<file path="src/rtl/mister_loader_pkg.sv">
// Shared types and constants for the MiSTer dictionary / Bloom-filter loader.
package mister_loader_pkg;

    typedef enum logic [2:0] {
        IDLE,
        LD_DICT,
        LD_BLOOM,
        BLOOM_SER,
        FINISH
    } loader_state_t;

    localparam int RECORD_BYTES = 6;
    localparam int DICT_DATA_W  = 41;
    localparam int ASM_W        = 8 * RECORD_BYTES;
    localparam int LOAD_ADDR_W  = 16;

    localparam logic [7:0] DICT_INDEX_DEFAULT  = 8'h02;
    localparam logic [7:0] BLOOM_INDEX_DEFAULT = 8'h03;

endpackage

</file>
<file path="src/rtl/bloom_byte_serializer.sv">
// Turns one latched Bloom byte into eight consecutive single-bit writes, LSB first.
module bloom_byte_serializer #(
    parameter int ADDR_W = 16
) (
    input  logic              clk_sys,
    input  logic              reset,
    input  logic              start,
    input  logic [7:0]        byte_in,
    input  logic [ADDR_W-4:0] base_addr,
    output logic              bit_en,
    output logic [ADDR_W-1:0] bit_addr,
    output logic              bit_val,
    output logic              busy,
    output logic              last
);

    logic [7:0]        byte_q;
    logic [ADDR_W-4:0] base_q;
    logic [2:0]        idx_q;
    logic              busy_q;

    // Latch the byte on start, then step the bit index once per cycle until bit 7 is out.
    always_ff @(posedge clk_sys or posedge reset) begin
        // NOTE: non-blocking assignments keep every register update in this block
        // referring to pre-edge values, so ordering of statements cannot create races.
        if (reset) begin
            byte_q <= '0;
            base_q <= '0;
            idx_q  <= '0;
            busy_q <= 1'b0;
        end else if (start) begin
            byte_q <= byte_in;
            base_q <= base_addr;
            idx_q  <= '0;
            busy_q <= 1'b1;
        end else if (busy_q) begin
            idx_q <= idx_q + 3'd1;
            if (idx_q == 3'd7) begin
                busy_q <= 1'b0;
            end
        end
    end

    // Outputs are quiet (all zero) whenever no byte is being serialized.
    assign bit_en   = busy_q;
    assign bit_val  = busy_q & byte_q[idx_q];
    assign bit_addr = busy_q ? {base_q, idx_q} : '0;
    assign busy     = busy_q;
    assign last     = busy_q && (idx_q == 3'd7);

endmodule

</file>
<file path="src/rtl/mister_dict_loader.sv">
// Converts the HPS ioctl byte stream into dictionary-record and Bloom-bit load strobes.
module mister_dict_loader
    import mister_loader_pkg::*;
#(
    parameter logic [7:0] DICT_INDEX  = DICT_INDEX_DEFAULT,
    parameter logic [7:0] BLOOM_INDEX = BLOOM_INDEX_DEFAULT,
    parameter int         DICT_DEPTH  = 65536,
    parameter int         BLOOM_BITS  = 65536
) (
    input  logic                   clk_sys,
    input  logic                   reset,
    input  logic                   ioctl_download,
    input  logic                   ioctl_wr,
    input  logic [24:0]            ioctl_addr,
    input  logic [7:0]             ioctl_dout,
    input  logic [7:0]             ioctl_index,
    output logic                   ioctl_wait,
    output logic                   dict_load_en,
    output logic [LOAD_ADDR_W-1:0] dict_load_addr,
    output logic [DICT_DATA_W-1:0] dict_load_data,
    output logic                   bloom_load_en,
    output logic [LOAD_ADDR_W-1:0] bloom_load_addr,
    output logic                   bloom_load_bit,
    output logic                   load_busy,
    output logic                   load_done,
    output logic                   load_error,
    output logic [15:0]            entry_count
);

    localparam logic [16:0] DICT_LIMIT       = 17'(DICT_DEPTH);
    localparam logic [24:0] BLOOM_BYTE_LIMIT = 25'(BLOOM_BITS / 8);
    localparam logic [2:0]  LAST_BYTE        = 3'(RECORD_BYTES - 1);

    loader_state_t state_q, state_d;

    logic             dl_q;
    logic [24:0]      exp_addr_q;
    logic [2:0]       byte_cnt_q, byte_cnt_d;
    logic [16:0]      rec_num_q;
    logic [ASM_W-1:0] asm_q, asm_word;

    logic dl_rise, addr_ok, rec_last;
    logic dict_take, bloom_take, err_set, start_dict, start_bloom;
    logic ser_last;

    assign dl_rise  = ioctl_download & ~dl_q;
    assign addr_ok  = (ioctl_addr == exp_addr_q);
    assign rec_last = (byte_cnt_q == LAST_BYTE);

    // State register plus the download-window edge detector.
    always_ff @(posedge clk_sys or posedge reset) begin
        if (reset) begin
            state_q <= IDLE;
            // Reset to 1 so a download still open across reset is not seen as a new rise.
            dl_q    <= 1'b1;
        end else begin
            state_q <= state_d;
            dl_q    <= ioctl_download;
        end
    end

    // Next-state logic and per-cycle accept/reject decisions for incoming bytes.
    always_comb begin
        // NOTE: every variable gets a default before the case so no path leaves
        // one unassigned, which would otherwise infer a latch.
        state_d     = state_q;
        dict_take   = 1'b0;
        bloom_take  = 1'b0;
        err_set     = 1'b0;
        start_dict  = 1'b0;
        start_bloom = 1'b0;
        asm_word    = asm_q;
        asm_word[{byte_cnt_q, 3'b000} +: 8] = ioctl_dout;

        unique case (state_q)
            IDLE: begin
                if (dl_rise && ioctl_index == DICT_INDEX) begin
                    state_d    = LD_DICT;
                    start_dict = 1'b1;
                end else if (dl_rise && ioctl_index == BLOOM_INDEX) begin
                    state_d     = LD_BLOOM;
                    start_bloom = 1'b1;
                end
            end
            LD_DICT: begin
                if (ioctl_wr) begin
                    if (addr_ok && rec_num_q < DICT_LIMIT) dict_take = 1'b1;
                    else                                   err_set   = 1'b1;
                end
                if (dict_take && rec_last && asm_word[ASM_W-1:DICT_DATA_W] != '0) begin
                    err_set = 1'b1;
                end
                if (!ioctl_download) begin
                    state_d = FINISH;
                    if (byte_cnt_d != 3'd0) err_set = 1'b1;
                end
            end
            LD_BLOOM: begin
                if (ioctl_wr) begin
                    if (addr_ok && exp_addr_q < BLOOM_BYTE_LIMIT) begin
                        bloom_take = 1'b1;
                        state_d    = BLOOM_SER;
                    end else begin
                        err_set = 1'b1;
                    end
                end
                if (!ioctl_download && !bloom_take) state_d = FINISH;
            end
            BLOOM_SER: begin
                if (ioctl_wr) err_set = 1'b1;
                if (ser_last) state_d = ioctl_download ? LD_BLOOM : FINISH;
            end
            FINISH:  state_d = IDLE;
            default: state_d = IDLE;
        endcase
    end

    // Byte position within the record after this cycle's byte (if any) is absorbed.
    always_comb begin
        byte_cnt_d = byte_cnt_q;
        if (dict_take) byte_cnt_d = rec_last ? 3'd0 : byte_cnt_q + 3'd1;
    end

    // Record assembly, address tracking, dictionary strobe and sticky status.
    always_ff @(posedge clk_sys or posedge reset) begin
        if (reset) begin
            exp_addr_q     <= '0;
            byte_cnt_q     <= '0;
            rec_num_q      <= '0;
            asm_q          <= '0;
            dict_load_en   <= 1'b0;
            dict_load_addr <= '0;
            dict_load_data <= '0;
            load_error     <= 1'b0;
            entry_count    <= '0;
        end else begin
            dict_load_en <= 1'b0;
            if (err_set) load_error <= 1'b1;
            if (start_dict || start_bloom) begin
                load_error <= 1'b0;
                exp_addr_q <= '0;
                byte_cnt_q <= '0;
                rec_num_q  <= '0;
                asm_q      <= '0;
            end
            if (start_dict) entry_count <= '0;
            if (dict_take) begin
                exp_addr_q <= exp_addr_q + 25'd1;
                byte_cnt_q <= byte_cnt_d;
                asm_q      <= asm_word;
                if (rec_last) begin
                    dict_load_en   <= 1'b1;
                    dict_load_addr <= rec_num_q[LOAD_ADDR_W-1:0];
                    dict_load_data <= asm_word[DICT_DATA_W-1:0];
                    rec_num_q      <= rec_num_q + 17'd1;
                    entry_count    <= entry_count + 16'd1;
                end
            end
            if (bloom_take) exp_addr_q <= exp_addr_q + 25'd1;
        end
    end

    bloom_byte_serializer #(
        .ADDR_W (LOAD_ADDR_W)
    ) u_ser (
        .clk_sys   (clk_sys),
        .reset     (reset),
        .start     (bloom_take),
        .byte_in   (ioctl_dout),
        .base_addr (ioctl_addr[LOAD_ADDR_W-4:0]),
        .bit_en    (bloom_load_en),
        .bit_addr  (bloom_load_addr),
        .bit_val   (bloom_load_bit),
        .busy      (ioctl_wait),
        .last      (ser_last)
    );

    assign load_busy = (state_q == LD_DICT) || (state_q == LD_BLOOM) || (state_q == BLOOM_SER);
    assign load_done = (state_q == FINISH);

endmodule

</file>
<file path="config.mk">
export PLATFORM = asap7
export DESIGN_NAME = mister_dict_loader
export DESIGN_NICKNAME = d
export VERILOG_FILES = /design/src/rtl/mister_loader_pkg.sv /design/src/rtl/bloom_byte_serializer.sv /design/src/rtl/mister_dict_loader.sv
export SDC_FILE = /design/constraint.sdc
export NUM_CORES = 1
export LEC_CHECK = 0
export BUFFER_PORTS_ARGS = -buffer_cell BUFx3_ASAP7_75t_R
export CAP_MARGIN = 20
export CORE_ASPECT_RATIO = 0.8
export CORE_MARGIN = 1
export CORE_UTILIZATION = 35
export CORNER = WC
export CTS_CLUSTER_DIAMETER = 30
export DETAILED_ROUTE_END_ITERATION = 10
export GPL_TIMING_DRIVEN = 0
export RECOVER_POWER = 25
export SETUP_SLACK_MARGIN = 2.0
export SYNTH_ARGS = -nofsm -noshare
export SYNTH_HDL_FRONTEND = slang
export SYNTH_HIERARCHICAL = 1
export SYNTH_MINIMUM_KEEP_SIZE = 0
export SYNTH_SLANG_ARGS = --single-unit
</file>
<file path="constraint.sdc">
# times in ps, capacitances in fF
create_clock -name clk_sys -period 2380 [get_ports clk_sys]
set_input_delay 238 -clock clk_sys [delete_from_list [all_inputs] [get_ports clk_sys]]
set_output_delay 238 -clock clk_sys [all_outputs]
set_load 1 [all_outputs]
</file>
==> impl_metrics.ini <==
[floorplan]
rows = 69
core-area_um2 = 440
dieArea_um2 = 537
die_w_um = 25.7
ios = 141
initial_core_util_pct = 35.7
die_h_um = 20.9

[pwr]
internal_power_uw = 113
seqPwrFrac_pct = 33.6
irDropWorstVdd_v = 0.000464
switching_share_pct = 33.0
clkPwrFrac_pct = 45.4
comb_power_share_pct = 21.0
netSwitchingPower_uw = 56.7
powerDensity_mw_per_mm2 = 902
p_leak_uw = 2.35

[route]
postRouteAntennaNets = 0
viasPerCell = 7.18
drt_iter0_markers = 251
vias = 11571
drt_wl_total_mm = 3.66
post-route-drc-count = 0
wl_per_cell_um = 2.27
first_pass_iters = 4

[clock_network]
clockBufferDepth = 2
cts_root_buffer = BUFx8
clk_pin_slew_ps = 23
post_cts.repair.setup_buffers = 0
cts_resized = 0
clock-sinks = 189
cts_hold_buf = 0
cts_buffers = 17
clk_latency_ps = 118
cts_tree = built
htreeDepth = 4

[synth]
synth_comb_area_leader = simple AND/OR/NAND/NOR gates
synthArstFlopShare_pct = 100
yosysSeqAreaShare_pct = 45.7
synth_compound_area_share_pct = 17.8
syn_inst = 1109
yosysWarnings = 33
syn_area_per_cell_um2 = 0.141
synth-main-ff-cell = DFFASRHQNx1
synth-xor-area-share_pct = 5.18
synth-seq-cells = 189
ys_types = 41
synth-simple-area-share_pct = 21.0
synthesis.area_um2 = 157
synthAdderAreaFrac_pct = 0

[setup_path]
path_max_fanout = 35
setup.worst_path.class = input pin to async pin
critPathCaptureType = async pin
arrival_ps = 832
required_ps = 2512
start_kind = input pin

[final_layout]
drive_above_1_share_pct = 32.6
fin_cells = 1612
antenna_cells = 0
design_area_um2 = 191
syn_to_final_growth_pct = 21.6
layout_common_cells = 189 x DFFASRHQNx1, 189 x TIEHIx1, 160 x INVx1
final_nets = 1506

[grt]
grt_pass1_vias = 10258
grt_pass1_wl_mm = 5.63
grt_overflow = 0
grt_max_degree = 40
gr-usage-all-layers_pct = 8.32

[placement]
port_buffers = 140
dp_hpwl_mm = 2.72
placed_area_um2 = 183
gp_congestion = 0.570
placed_cells = 1580

[flow_run]
cap_violations = 0

[timing]
skew_ps = 10.2
period_share_pct = 29.4
grt_setup_unrepaired = no
setup_tns_ps = 0
finalSetupViolCount = 0
tightest_slew_ps = 268
fmax_mhz = 1430
finalCriticalPeriod_ps = 701
drv_slew = 0
slew_headroom_pct = 16.2
hold_viol_final = 0

[worst_hold_path]
min_path_type = register to register

[status]
run_status = completed
==> per-stage QoR <==
step	setup slack [ps]	utilization, %	hold slack, ps	total power [uW]
final	1679	43.4	85.5	172
after global routing	1637	43.4	87.8	178
after CTS	1705	43.6	85.6	173
after detailed placement	1603	41.6	85.9	95.4
after global placement	793	41.2	84.9	95.0
after floorplan	1146	-	80.7	88.7
==> cells in the mapped netlist, types with 19 or more instances <==
cell | count | area [um^2]
AO22x1 | 20 | 2.62
DFFASRHQNx1 | 189 | 71.6
OA211x2 | 19 | 2.22
AO21x1 | 43 | 3.76
XOR2x2 | 24 | 3.85
AND3x1 | 27 | 2.36
AND4x1 | 25 | 2.55
BUFx2 | 66 | 4.81
OAI21x1 | 28 | 3.27
OR4x1 | 33 | 3.37
AND2x2 | 34 | 2.97
OA21x2 | 82 | 8.37
AO32x1 | 34 | 3.97
NAND2x1 | 93 | 8.14
INVx1 | 160 | 7.00
OR3x1 | 41 | 3.59
OR2x2 | 23 | 2.01
NOR2x1 | 45 | 3.94
==> path summary, 6_finish.rpt <==
check	cells after the start	to	start	slack [ps]
worst max-delay path	6	dict_load_data[20]	reset	1679
worst min-delay path	1	dict_load_data[33]	dict_load_data[33]	86
worst max register to register	10	u_ser/byte_q[3]	exp_addr_q[12]	1719
worst min register to register	1	dict_load_data[33]	dict_load_data[33]	86
max in group clk_sys	6	bloom_load_bit	u_ser/idx_q[0]	1710
min in group asynchronous	2	u_ser/base_q[1]	reset	166
==> registers in the layout, indices dropped and copies added, names as in the netlist, 3 cells and up <==
signal,count
dict_load_data,41
byte_cnt_q,3
u_ser/byte_q,8
u_ser/base_q,13
rec_num_q,17
state_q,3
dict_load_addr,16
entry_count,16
u_ser/idx_q,3
asm_q,40
exp_addr_q,25
==> layout make-up <==
class	instances	area (um^2)
fillers	2194	249
flip-flops and latches	189	71.6
multi-input cells	653	68.9
repair buffers	146	13.1
plain buffers	101	8.86
tie cells	189	8.27
inverters	164	7.32
clock buffers	17	5.31
well taps	138	4.02
clock inverters	15	3.32
==> power by group through the flow <==
stage | logic, uW | registers, uW | clock network, uW
detailed placement | 36.4 | 59.0 | 0
global route | 38.1 | 57.9 | 81.7
global placement | 35.4 | 59.7 | 0
CTS | 36.5 | 57.8 | 79.1
floorplan | 29.5 | 59.2 | 0
finish | 36.2 | 57.8 | 78.1
==> cell families (layout without fill, tap and decap cells) <==
kind of cell,after synthesis,after routing
other,2,189
AO/OA/AOI/OAI,251,251
flip-flops,189,189
buffers and inverters,265,443
XOR/XNOR,49,49
AND/OR/NAND/NOR,353,353
==> layer usage <==
layer / vias to the layer above / wire length [um] / GRT usage, %
M4: 127 / 327 / 2.20
M5: 2 / 122 / 2.10
M1: 4204 / - / -
M3: 709 / 1720 / 15.8
M2: 6529 / 1490 / 20.7
M6: 0 / 0 / 0
M7: - / 0 / 0
==> critical path, cell delays in order <==
cell     delay, ps
BUFx2           26
INVx1          112
BUFx2          151
BUFx2          165
BUFx16f         79
BUFx12f         40
(Power assumes the default switching activity.)
